<file path="config.mk">
export PLATFORM = asap7
export DESIGN_NAME = pkt_fifo
export DESIGN_NICKNAME = d
export VERILOG_FILES = /design/src/rtl/pkt_fifo.sv
export SDC_FILE = /design/constraint.sdc
export NUM_CORES = 1
export LEC_CHECK = 0
export BUFFER_PORTS_ARGS = -buffer_cell BUFx2_ASAP7_75t_R
export CORE_ASPECT_RATIO = 1.4
export CORE_MARGIN = 3
export CORE_UTILIZATION = 56
export CORNER = BC
export CTS_CLUSTER_DIAMETER = 20
export DETAILED_ROUTE_END_ITERATION = 10
export PLACE_DENSITY = 0.78
export SYNTH_ARGS = -nofsm -noshare
export SYNTH_HDL_FRONTEND = slang
export SYNTH_SLANG_ARGS = --single-unit
export TNS_END_PERCENT = 20
</file>
<file path="constraint.sdc">
# times in ps, capacitances in fF
create_clock -name clk -period 261 [get_ports clk]
set_input_delay 52.2 -clock clk [delete_from_list [all_inputs] [get_ports clk]]
set_output_delay 52.2 -clock clk [all_outputs]
set_load 3 [all_outputs]
</file>
<file path="src/rtl/pkt_fifo.sv">
// Single-clock packet FIFO with a registered read port, occupancy flags and
// sticky overflow/underflow error flags. Sits between rd_ctrl and its consumer.
module pkt_fifo #(
    parameter int DATA_W    = 32,
    parameter int DEPTH     = 16,
    parameter int AF_THRESH = 12
) (
    input  logic                     clk,
    input  logic                     reset,
    input  logic                     wr_en,
    input  logic [DATA_W-1:0]        wr_data,
    input  logic                     rd_en,
    output logic [DATA_W-1:0]        rd_data,
    output logic                     rd_valid,
    output logic                     empty,
    output logic                     full,
    output logic                     almost_full,
    output logic [$clog2(DEPTH):0]   count,
    output logic                     overflow,
    output logic                     underflow,
    input  logic                     clear_err
);

    localparam int PTR_W = $clog2(DEPTH);
    localparam int CNT_W = PTR_W + 1;

    logic [DATA_W-1:0] mem [DEPTH];
    logic [PTR_W-1:0]  wp;
    logic [PTR_W-1:0]  rp;

    logic rd_acc;
    logic wr_acc;
    logic wr_drop;
    logic rd_rej;

    // Flags depend only on the registered count, so rd_ctrl never sees a
    // combinational loop through almost_full.
    assign empty       = (count == '0);
    assign full        = (count == CNT_W'(DEPTH));
    assign almost_full = (count >= CNT_W'(AF_THRESH));

    // A read frees a slot in the same cycle, so a full FIFO still takes a
    // write when it is also being read. No bypass: empty always rejects reads.
    assign rd_acc  = rd_en && !empty;
    assign wr_acc  = wr_en && (!full || rd_acc);
    assign wr_drop = wr_en && full && !rd_acc;
    assign rd_rej  = rd_en && empty;

    // Storage is deliberately not reset; pointers make stale words unreachable.
    always_ff @(posedge clk) begin
        if (!reset && wr_acc) begin
            mem[wp] <= wr_data;
        end
    end

    always_ff @(posedge clk) begin
        if (reset) begin
            wp <= '0;
            rp <= '0;
        end else begin
            if (wr_acc) begin
                wp <= wp + PTR_W'(1);
            end
            if (rd_acc) begin
                rp <= rp + PTR_W'(1);
            end
        end
    end

    always_ff @(posedge clk) begin
        if (reset) begin
            count <= '0;
        end else begin
            case ({wr_acc, rd_acc})
                2'b10:   count <= count + CNT_W'(1);
                2'b01:   count <= count - CNT_W'(1);
                default: count <= count;
            endcase
        end
    end

    // Registered read port: data lands one cycle after the accepting edge.
    always_ff @(posedge clk) begin
        if (reset) begin
            rd_data  <= '0;
            rd_valid <= 1'b0;
        end else begin
            rd_valid <= rd_acc;
            if (rd_acc) begin
                rd_data <= mem[rp];
            end
        end
    end

    // A fresh error in the same cycle as clear_err takes precedence.
    always_ff @(posedge clk) begin
        if (reset) begin
            overflow  <= 1'b0;
            underflow <= 1'b0;
        end else begin
            if (wr_drop) begin
                overflow <= 1'b1;
            end else if (clear_err) begin
                overflow <= 1'b0;
            end
            if (rd_rej) begin
                underflow <= 1'b1;
            end else if (clear_err) begin
                underflow <= 1'b0;
            end
        end
    end

endmodule
</file>
==> flow_summary.toml, run 1 <==
[run_status]
status = "finished with violations"
violations = "negative setup slack"

[route]
drt_iter0_drc = 559
finalWirelength_mm = 8.07
drcViolationCount = 0
wl_m4_um = 803
num_vias = 24383
dr.pass1.iters = 4
wl_m2_mm = 2.85
dr_wl_m3_mm = 4.24
dr.max_layer_used = "M5"
ant_nets = 0
wl_per_cell_um = 2.66
via_per_inst = 8.05

[cells_and_area]
areaGrowthSynthToFinish_pct = 4.17
finish.instance_area_um2 = 386
nNetsFinal = 2828
register_area_um2 = 163
multiInputGateArea_um2 = 176
drive_above_1_share_pct = 26.6
stdcell_count = 3029
fill_cells = 3153
final_util_pct = 59.3
diodes = 0

[synthesis]
synth_area_um2 = 370
synth-xor-area-share_pct = 0.260
synthCells = 2820
synthArstFlopShare_pct = 0
synth_ff_type = "DFFHQNx1"
synth-compound-area-share_pct = 25.9
post_synth_fa_ha_maj_area_fraction_pct = 0.110
synth_cell_types = 33
syn_nets = 2859
yosysMostFrequentCell = "DFFHQNx1"
synth-seq-area-share_pct = 44.1
synth.avg_cell_area_um2 = 0.131
netlist_top_cells_count = "DFFHQNx1, AO21x1, NOR2x1"
synth_top_area_share_pct = 44.1
synth-seq-cells = 560
synth_top_area_cell = "DFFHQNx1"
synth_comb_area_leader = "compound AO/OA/AOI/OAI gates"
synth_area_leaders = "DFFHQNx1, AO21x1, NOR2x1"
yosys_warnings = 1
synth-simple-area-share_pct = 21.1

[floorplanning]
pin_count = 80
row_count = 111
start_util_pct = 56.9
fp.dieW_um = 27.7
core_region_area_um2 = 651
fp.dieH_um = 36.4
die-area_um2 = 1010

[cts]
cts_tree = "built"
clock_sinks = 560
clk_pin_slew_worst_paths_ps = 22
clk_path_buf_depth = 3
cts_htree_levels = 1
cts_buffers = 27
worstSkewPairLatency_ps = 77
clockRootBuffer = "BUFx8"

[placement]
place.gp.congestion = 0.577
io_buffers = 79
dpl_cell_area_um2 = 373
dp_hpwl_mm = 5.34
dp.cells = 2975

[flow_run]
cap_violations = 0

[timing]
slew_headroom_pct = 51.2
tightest_slew_ps = 156
drv_slew = 0
report.final.hold_viol_count = 0
fin_crit_ps = 268
final-setup-viol-count = 3
tns_ps = -10.1
finClkSkew_ps = 9.15
post-route-period-util_pct = 103
rsz0062_at_grt = "no"
fmax_ghz = 3.73
setup_ws_ps = -7.25

[grt]
grt_first_pass_wirelength_mm = 12.2
grt_max_degree = 91
grt_pass1_vias = 22034
grt-ovfl-total = 0
grt_use_total_pct = 9.24

[worst_setup_path]
crit_slowest_cell = "DFFHQNx3"
arrival_ps = 335
rr_worst_depth = 6
startpoint = "rp[0]$_SDFFE_PP0P_"
critPathMaxFanout = 90
cp.depth = 6
critPathRequiredTime_ps = 327
reg2reg_from = "rp[0]$_SDFFE_PP0P_"
critPathMaxStageDelay_ps = 64
crit_type = "register to register"
cp-end-kind = "register"
ff2ff_setup_slack_ps = -7
path_buf_inv = 1
setup.worst_path.start_class = "register"
crit_chain = "BUFx24 -> AND2x2 -> AO21x1 -> AOI221x1 -> AO221x1 -> OA211x2"
timing.rr.end = "rd_data[6]$_SDFFE_PP0P_"
crit_family = "compound AO/OA/AOI/OAI gates"
crit_end = "rd_data[6]$_SDFFE_PP0P_"

[hold_path]
hold_class = "input port to register"

[pwr]
p_per_area_nw_per_um2 = 27000
vdd_drop_max_v = 0.0168
p_leak_nw = 255
==> registers in the layout (all words and copies together), names as in the netlist <==
| name | cells |
|---|---|
| count | 5 |
| underflow | 1 |
| mem | 512 |
| rp | 4 |
| rd_data | 32 |
| rd_valid | 1 |
| wp | 4 |
| overflow | 1 |
==> layout by cell type (no fill, tap or decap), types with 3 or more instances in the layout <==
| cell | netlist | routed |
|---|---|---|
| DFFHQNx1 | 560 | 558 |
| AO21x1 | 503 | 503 |
| NOR2x1 | 355 | 355 |
| NAND2x1 | 277 | 277 |
| INVx1 | 197 | 195 |
| OA211x2 | 174 | 174 |
| AND2x2 | 159 | 159 |
| OA21x2 | 131 | 131 |
| BUFx2 | 167 | 86 |
| BUFx3 | 38 | 69 |
| OR3x1 | 62 | 62 |
| AOI221x1 | 58 | 58 |
| BUFx6f | 42 | 41 |
| AO221x1 | 29 | 29 |
| BUFx16f | 0 | 24 |
| AND4x2 | 0 | 10 |
| BUFx12 | 0 | 7 |
| XNOR2x2 | 6 | 6 |
| OAI21x1 | 6 | 6 |
| OA33x2 | 6 | 6 |
| AND4x1 | 15 | 5 |
| BUFx24 | 0 | 5 |
| OR4x2 | 1 | 4 |
| INVx3 | 0 | 4 |
| BUFx4f | 11 | 4 |
| INVx2 | 2 | 3 |
| BUFx8 | 0 | 3 |
==> metal layers <==
metal,vias to the layer above,track usage (%)
M6,0,0
M1,9348,-
M5,0,1.44
M2,13578,20.4
M3,1364,21.0
M4,93,1.32
M7,-,0
==> where the power goes <==
group          switching [mW]  internal, mW  total [mW]
clock                    1.13          1.24        2.37
sequential              0.394          4.24        4.63
combinational            1.67          1.74        3.41
==> kinds of logic after synthesis <==
family                     after synthesis
adders and majority gates                2
AOI/OAI and AO/OA                      911
xor gates and xnor gates                 6
buffers and inverters                  457
and+or+nand+nor                        884
DFF                                    560
==> cell type report <==
| cell class | instances | area share, % |
|---|---|---|
| Tap cell | 222 | 1.68 |
| Inverter | 199 | 2.28 |
| Clock inverter | 6 | 0.200 |
| Sequential cell | 560 | 42.3 |
| Multi-Input combinational cell | 1803 | 45.5 |
| Timing Repair Buffer | 198 | 5.06 |
| Clock buffer | 41 | 2.92 |
==> metrics by stage <==
stage | setup slack [ps] | total power [mW] | hold slack [ps]
global placement | 1.68 | 8.10 | 34.9
CTS | 9.29 | 10.4 | 0.383
finish | -7.25 | 10.4 | 5.97
global route | 1.24 | 10.7 | 3.26
floorplan | -3.13 | 7.64 | 34.0
detailed placement | 3.68 | 8.14 | 35.1
==> worst min path at each step <==
stage,from,endpoint,depth (start not counted)
after floorplan,mem[2][1]$_DFFE_PP_,mem[2][1]$_DFFE_PP_,1
after global placement,mem[2][5]$_DFFE_PP_,mem[2][5]$_DFFE_PP_,1
after detailed placement,mem[2][5]$_DFFE_PP_,mem[2][5]$_DFFE_PP_,1
after CTS,wr_data[19],mem[13][19]$_DFFE_PP_,2
after global routing,reset,count[4]$_SDFFE_PP0P_,3
final,wr_data[12],mem[14][12]$_DFFE_PP_,2
==> timing repair <==
item / in CTS / in global routing
setup buffers: 1 / 0
hold endpoints to repair: 13 / 0
resized for setup: 1 / 0
setup endpoints to repair: 1 / 0
hold buffers: 6 / 0
No activity file was read; power rests on OpenSTA's default activity.
==> run 2: changes to the inputs <==
- ABC_AREA: not set -> 1
- CORE_UTILIZATION: 56 -> 57
- CTS_CLUSTER_SIZE: not set -> 30
- HOLD_SLACK_MARGIN: not set -> 8.0
- PLACE_DENSITY: 0.78 -> 0.79
==> run 2 against run 1 <==
Net effect:
- the flow now finishes without violations
- total power decreased by 20%
- highest routed layer unchanged
- clock skew decreased by 0.41 ps
- synthesized cell count increased by 25%
- clock power decreased by 23%
- critical endpoint is now mem[0][30]$_DFFE_PP_
- critical path depth increased by 2
- register-to-register slack improved by 10 ps
- critical path type unchanged
- cell area increased by 19%
==> flow_summary.toml, run 2 <==
[synthesis]
synth_area_leaders = "DFFHQNx1, AO21x1, OA21x2"
synth_ff_type = "DFFHQNx1"
netlist_top_cells_count = "DFFHQNx1, AO21x1, OA21x2"
synth_top_area_share_pct = 36.6
yosysMostFrequentCell = "DFFHQNx1"
synth_top_area_cell = "DFFHQNx1"
yosys_warnings = 1
synth_area_um2 = 446
synthCells = 3532
syn_nets = 3571
synth_cell_types = 30
synth-seq-cells = 560
synth-seq-area-share_pct = 36.6
synth.avg_cell_area_um2 = 0.126
synthArstFlopShare_pct = 0

[cells_and_area]
diodes = 0
drive_above_1_share_pct = 25.2
fill_cells = 3993
reg.largest.list = "mem: 512 flops, rd_data: 32 flops, count: 5 flops"
areaGrowthSynthToFinish_pct = 2.74
regMostFlops = "mem"
largest_register_ffs = 512
nNetsFinal = 3506
final_common_cell = "DFFHQNx1"
final_cell_mix = "DFFHQNx1, AO21x1, OA21x2"

[grt]
grt_max_degree = 80
grt_first_pass_wirelength_mm = 15.2
grt_use_total_pct = 10.0
grt_pass1_vias = 26933
grt-ovfl-total = 0

[floorplanning]
row_count = 121
die-area_um2 = 1160
core_region_area_um2 = 771
pin_count = 80
fp.dieH_um = 39.1
start_util_pct = 57.9
fp.dieW_um = 29.6

[timing]
fmax_ghz = 3.87
slew_headroom_pct = 41.8
final-setup-viol-count = 0
report.final.hold_viol_count = 0
fin_crit_ps = 258
finClkSkew_ps = 8.75
setup_ws_ps = 2.83
post-route-period-util_pct = 98.9
rsz0062_at_grt = "yes"
drv_slew = 0
hold_slack_ps = 13.6
tightest_slew_ps = 186
tns_ps = 0

[worst_setup_path]
reg2reg_from = "count[0]$_SDFFE_PP0P_"
critPathMaxStageDelay_ps = 49
cp-end-kind = "register"
crit_slowest_cell = "DFFHQNx1"
startpoint = "count[0]$_SDFFE_PP0P_"
setup.worst_path.start_class = "register"
critPathMaxFanout = 26
arrival_ps = 318
crit_chain = "NAND2x2 -> NOR3x2 -> AOI21x1 -> BUFx3 -> AND3x4 -> BUFx6f -> NAND3x1 -> NAND2x1"
timing.rr.end = "mem[0][30]$_DFFE_PP_"
crit_end = "mem[0][30]$_DFFE_PP_"
critPathRequiredTime_ps = 321
rr_worst_depth = 8
ff2ff_setup_slack_ps = 3
crit_type = "register to register"

[cts]
cts_htree_levels = 1
cts_tree = "built"
clock_sinks = 560
clk_path_buf_depth = 3
cts_buffers = 22
worstSkewPairLatency_ps = 75
clockRootBuffer = "BUFx8"
cts_setup_buffers = 0
clk_pin_slew_worst_paths_ps = 18

[pwr]
vdd_drop_max_v = 0.00671
p_leak_nw = 312
p_per_area_nw_per_um2 = 18200
total_power_mw = 8.32

[route]
drcViolationCount = 0
drt_iter0_drc = 574
via_per_inst = 8.21
ant_nets = 0
wl_per_cell_um = 2.71
dr.pass1.iters = 4
num_vias = 30456
finalWirelength_mm = 10.1

[placement]
place.gp.congestion = 0.569
dp_hpwl_mm = 6.38
io_buffers = 79
post-place-ws_ps = 8.45

[flow_run]
cap_violations = 0

[run_status]
status = "completed"

[hold_path]
hold_start = "wr_data[21]"
hold_class = "input port to register"
==> run 2: kinds of logic after synthesis <==
group / synth area share (%)
flip-flops: 36.6
AO/OA/AOI/OAI: 26.5
AND/OR/NAND/NOR: 27.6
adder cells (fa/ha/maj): 0.0915
buffers and inverters: 9.22
XOR/XNOR: 0.0359
==> run 2: timing repair <==
action | 4_1_cts | 5_1_grt
hold endpoints to repair | 153 | 2
resized for setup | 0 | 5
endpoints found under the setup margin | 0 | 9
hold buffers | 53 | 1
==> run 2: metal layers <==
layer	routed length, um	vias to the layer above	global-route usage, %	share of wire (%)
M7	0	-	0	0
M1	-	11548	-	-
M6	0	0	0	0
M5	205	0	1.55	2.0
M4	1120	133	1.38	11
M3	5330	1870	22.6	53
M2	3410	16905	22.5	34
==> run 2: cell type report <==
cell class | instances | area (um2) | area share [%]
sequential | 560 | 163 | 35.6
clock inverter | 1 | 0.146 | 0.0318
clock buffer | 25 | 7.09 | 1.55
tap | 242 | 7.06 | 1.54
inverter | 246 | 10.9 | 2.38
multi-input combinational | 2359 | 243 | 52.9
timing repair buffer | 278 | 27.3 | 5.96
==> run 2: per-stage QoR <==
| step | instance area (um2) | util (%) | instances |
|---|---|---|---|
| floorplan | 446 | - | 3532 |
| global placement | 447 | 58.0 | 3631 |
| detailed placement | 447 | 58.0 | 3631 |
| CTS | 458 | 59.4 | 3710 |
| global route | 458 | 59.5 | 3711 |
| finish | 458 | 59.5 | 3711 |
==> run 2: worst max-delay path: cells and delay by family, from the launching register on <==
kind / cells / cell delay, ps
buffers and inverters: 2 / 54
flip-flops: 1 / 49
AND/OR/NAND/NOR: 5 / 101
AO/OA/AOI/OAI: 1 / 25
==> run 2: how the worst min path moves through the flow <==
stage	to	cells past startpoint
2_1_floorplan	count[1]$_SDFFE_PP0P_	1
3_3_place_gp	count[1]$_SDFFE_PP0P_	1
3_5_place_dp	mem[4][22]$_DFFE_PP_	2
4_1_cts	mem[11][5]$_DFFE_PP_	3
5_1_grt	mem[12][21]$_DFFE_PP_	3
6_report	mem[12][21]$_DFFE_PP_	3
==> run 2: report_power, final <==
| part | switching, mW | leakage [nW] | internal, mW |
|---|---|---|---|
| clock network | 1.06 | 7.20 | 0.774 |
| registers | 0.213 | 77.7 | 3.82 |
| logic | 1.36 | 227 | 1.09 |
| total | 2.64 | 312 | 5.69 |
==> run 3: changes to the inputs <==
- PLACE_DENSITY: 0.79 -> 0.86
==> run 3 against run 2 <==
Net effect:
- global-route usage down 0.13 points
- final cell count is essentially flat
- combinational power about the same
- clock power is essentially flat
- clock-buffer cell count shrank 2
- sequential share of layout area decreased by 0.073 points
- worst hold slack worse by 2.1 ps
- critical endpoint is now mem[2][24]$_DFFE_PP_
==> flow_summary.toml, run 3 (same netlist as run 2, synthesis figures left out) <==
[run_status]
status = "completed"

[cells_and_area]
nNetsFinal = 3504
reg.largest.list = "mem: 512 flops, rd_data: 32 flops, count: 5 flops"
final_cell_mix = "DFFHQNx1, AO21x1, OA21x2"
stdcell_count = 3708
largest_register_ffs = 512
regMostFlops = "mem"
diodes = 0
finish.instance_area_um2 = 459
drive_above_1_share_pct = 25.1
final_common_cell = "DFFHQNx1"
areaGrowthSynthToFinish_pct = 2.94

[pwr]
vdd_drop_max_v = 0.00833
p_per_area_nw_per_um2 = 18100
p_leak_nw = 314

[cts]
cts_htree_levels = 1
clockRootBuffer = "BUFx8"
clk_path_buf_depth = 3
worstSkewPairLatency_ps = 77
cts_buffers = 22
cts_tree = "built"
clk_pin_slew_worst_paths_ps = 19
clock_sinks = 560

[worst_setup_path]
rr_worst_depth = 7
critPathRequiredTime_ps = 331
arrival_ps = 323
setup.worst_path.start_class = "register"
cp-end-kind = "register"
critPathMaxFanout = 60
crit_type = "register to register"
ff2ff_setup_slack_ps = 8
timing.rr.end = "mem[2][24]$_DFFE_PP_"
reg2reg_from = "count[0]$_SDFFE_PP0P_"

[floorplanning]
die-area_um2 = 1160
row_count = 121
core_region_area_um2 = 771
start_util_pct = 57.9
pin_count = 80
fp.dieH_um = 39.1
fp.dieW_um = 29.6

[placement]
dp_hpwl_mm = 6.42
io_buffers = 79
place.gp.congestion = 0.577
dpl_cell_area_um2 = 448
dp.cells = 3630

[grt]
grt-ovfl-total = 0
grt_pass1_vias = 27168
grt_use_total_pct = 9.92
grt_first_pass_wirelength_mm = 15.1
grt_max_degree = 76

[route]
finalWirelength_mm = 9.94
via_per_inst = 8.20
drcViolationCount = 0
drt_iter0_drc = 563
wl_per_cell_um = 2.68
num_vias = 30397
dr.pass1.iters = 4
ant_nets = 0

[timing]
finClkSkew_ps = 11.3
drv_slew = 0
report.final.hold_viol_count = 0
fmax_ghz = 3.95
fin_crit_ps = 253
post-route-period-util_pct = 97.0
final-setup-viol-count = 0
rsz0062_at_grt = "no"
slew_headroom_pct = 60.2
tightest_slew_ps = 127

[flow_run]
cap_violations = 0

[hold_path]
hold_class = "input port to register"
hold_path_end = "mem[8][20]$_DFFE_PP_"
min_path_cells = 3
hold_start = "wr_data[20]"
==> run 3: cell types whose count changed in the layout (fill, tap and decap cells not counted), sizes merged <==
cell     change
CKINVDC      +1
BUF          -4
==> run 3: report_power, final <==
| group | total (mW) | internal, mW | switching [mW] |
|---|---|---|---|
| clock network | 1.81 | 0.744 | 1.07 |
| registers | 4.05 | 3.82 | 0.224 |
| logic | 2.45 | 1.09 | 1.36 |
==> run 3: layout make-up <==
type                    instances  area, um2
clock inverters                 2      0.525
well taps                     242       7.06
fillers                      3722        312
clock buffers                  23       6.69
repair buffers                276       28.4
multi-input cells            2359        243
inverters                     246       10.9
flip-flops and latches        560        163
==> run 3: worst max-delay path by stage <==
stage	cells past startpoint	from	end	slack, ps
after floorplan	12	count[2]$_SDFFE_PP0P_	count[3]$_SDFFE_PP0P_	-19
after global routing	12	count[2]$_SDFFE_PP0P_	count[3]$_SDFFE_PP0P_	1
final	7	count[0]$_SDFFE_PP0P_	mem[2][24]$_DFFE_PP_	8
after detailed placement	12	rd_en	count[3]$_SDFFE_PP0P_	9
after global placement	12	rd_en	count[3]$_SDFFE_PP0P_	8
after CTS	4	count[2]$_SDFFE_PP0P_	empty	5
==> run 3: metrics by stage <==
| stage | setup TNS [ps] | hold WS, ps | utilization, % | setup slack [ps] | power, mW |
|---|---|---|---|---|---|
| CTS | 0 | 8.04 | 59.6 | 4.96 | 8.29 |
| floorplan | -23.4 | 40.6 | - | -18.5 | 6.23 |
| finish | 0 | 11.4 | 59.6 | 7.93 | 8.31 |
| global placement | 0 | 41.6 | 58.1 | 8.17 | 6.56 |
| detailed placement | 0 | 41.7 | 58.1 | 9.20 | 6.59 |
| global route | 0 | 9.02 | 59.6 | 1.23 | 8.48 |
==> run 3: what timing repair did <==
action,in CTS,in global routing
gates resized for setup,0,1
setup buffers,0,1
hold endpoints to repair,162,3
hold buffers,50,2
setup endpoints to repair,0,1
==> run 3: layer usage <==
metal / part of all wire (%) / wire, um / global-route usage (%) / up-vias
M1: - / - / - / 11543
M2: 31 / 3130 / 21.8 / 16556
M6: 0 / 0 / 0 / 0
M5: 2.1 / 207 / 1.47 / 0
M4: 13 / 1260 / 1.40 / 150
M7: 0 / 0 / 0 / -
M3: 54 / 5340 / 22.7 / 2148
==> run 3: critical path, cell delays in order (launching register included) <==
cell and delay (ps):
DFFHQNx1 49, NAND2x2 19, NOR3x2 15, AOI21x1 30
AND3x2 38, BUFx24 23, AND3x1 31, NOR2x1 9
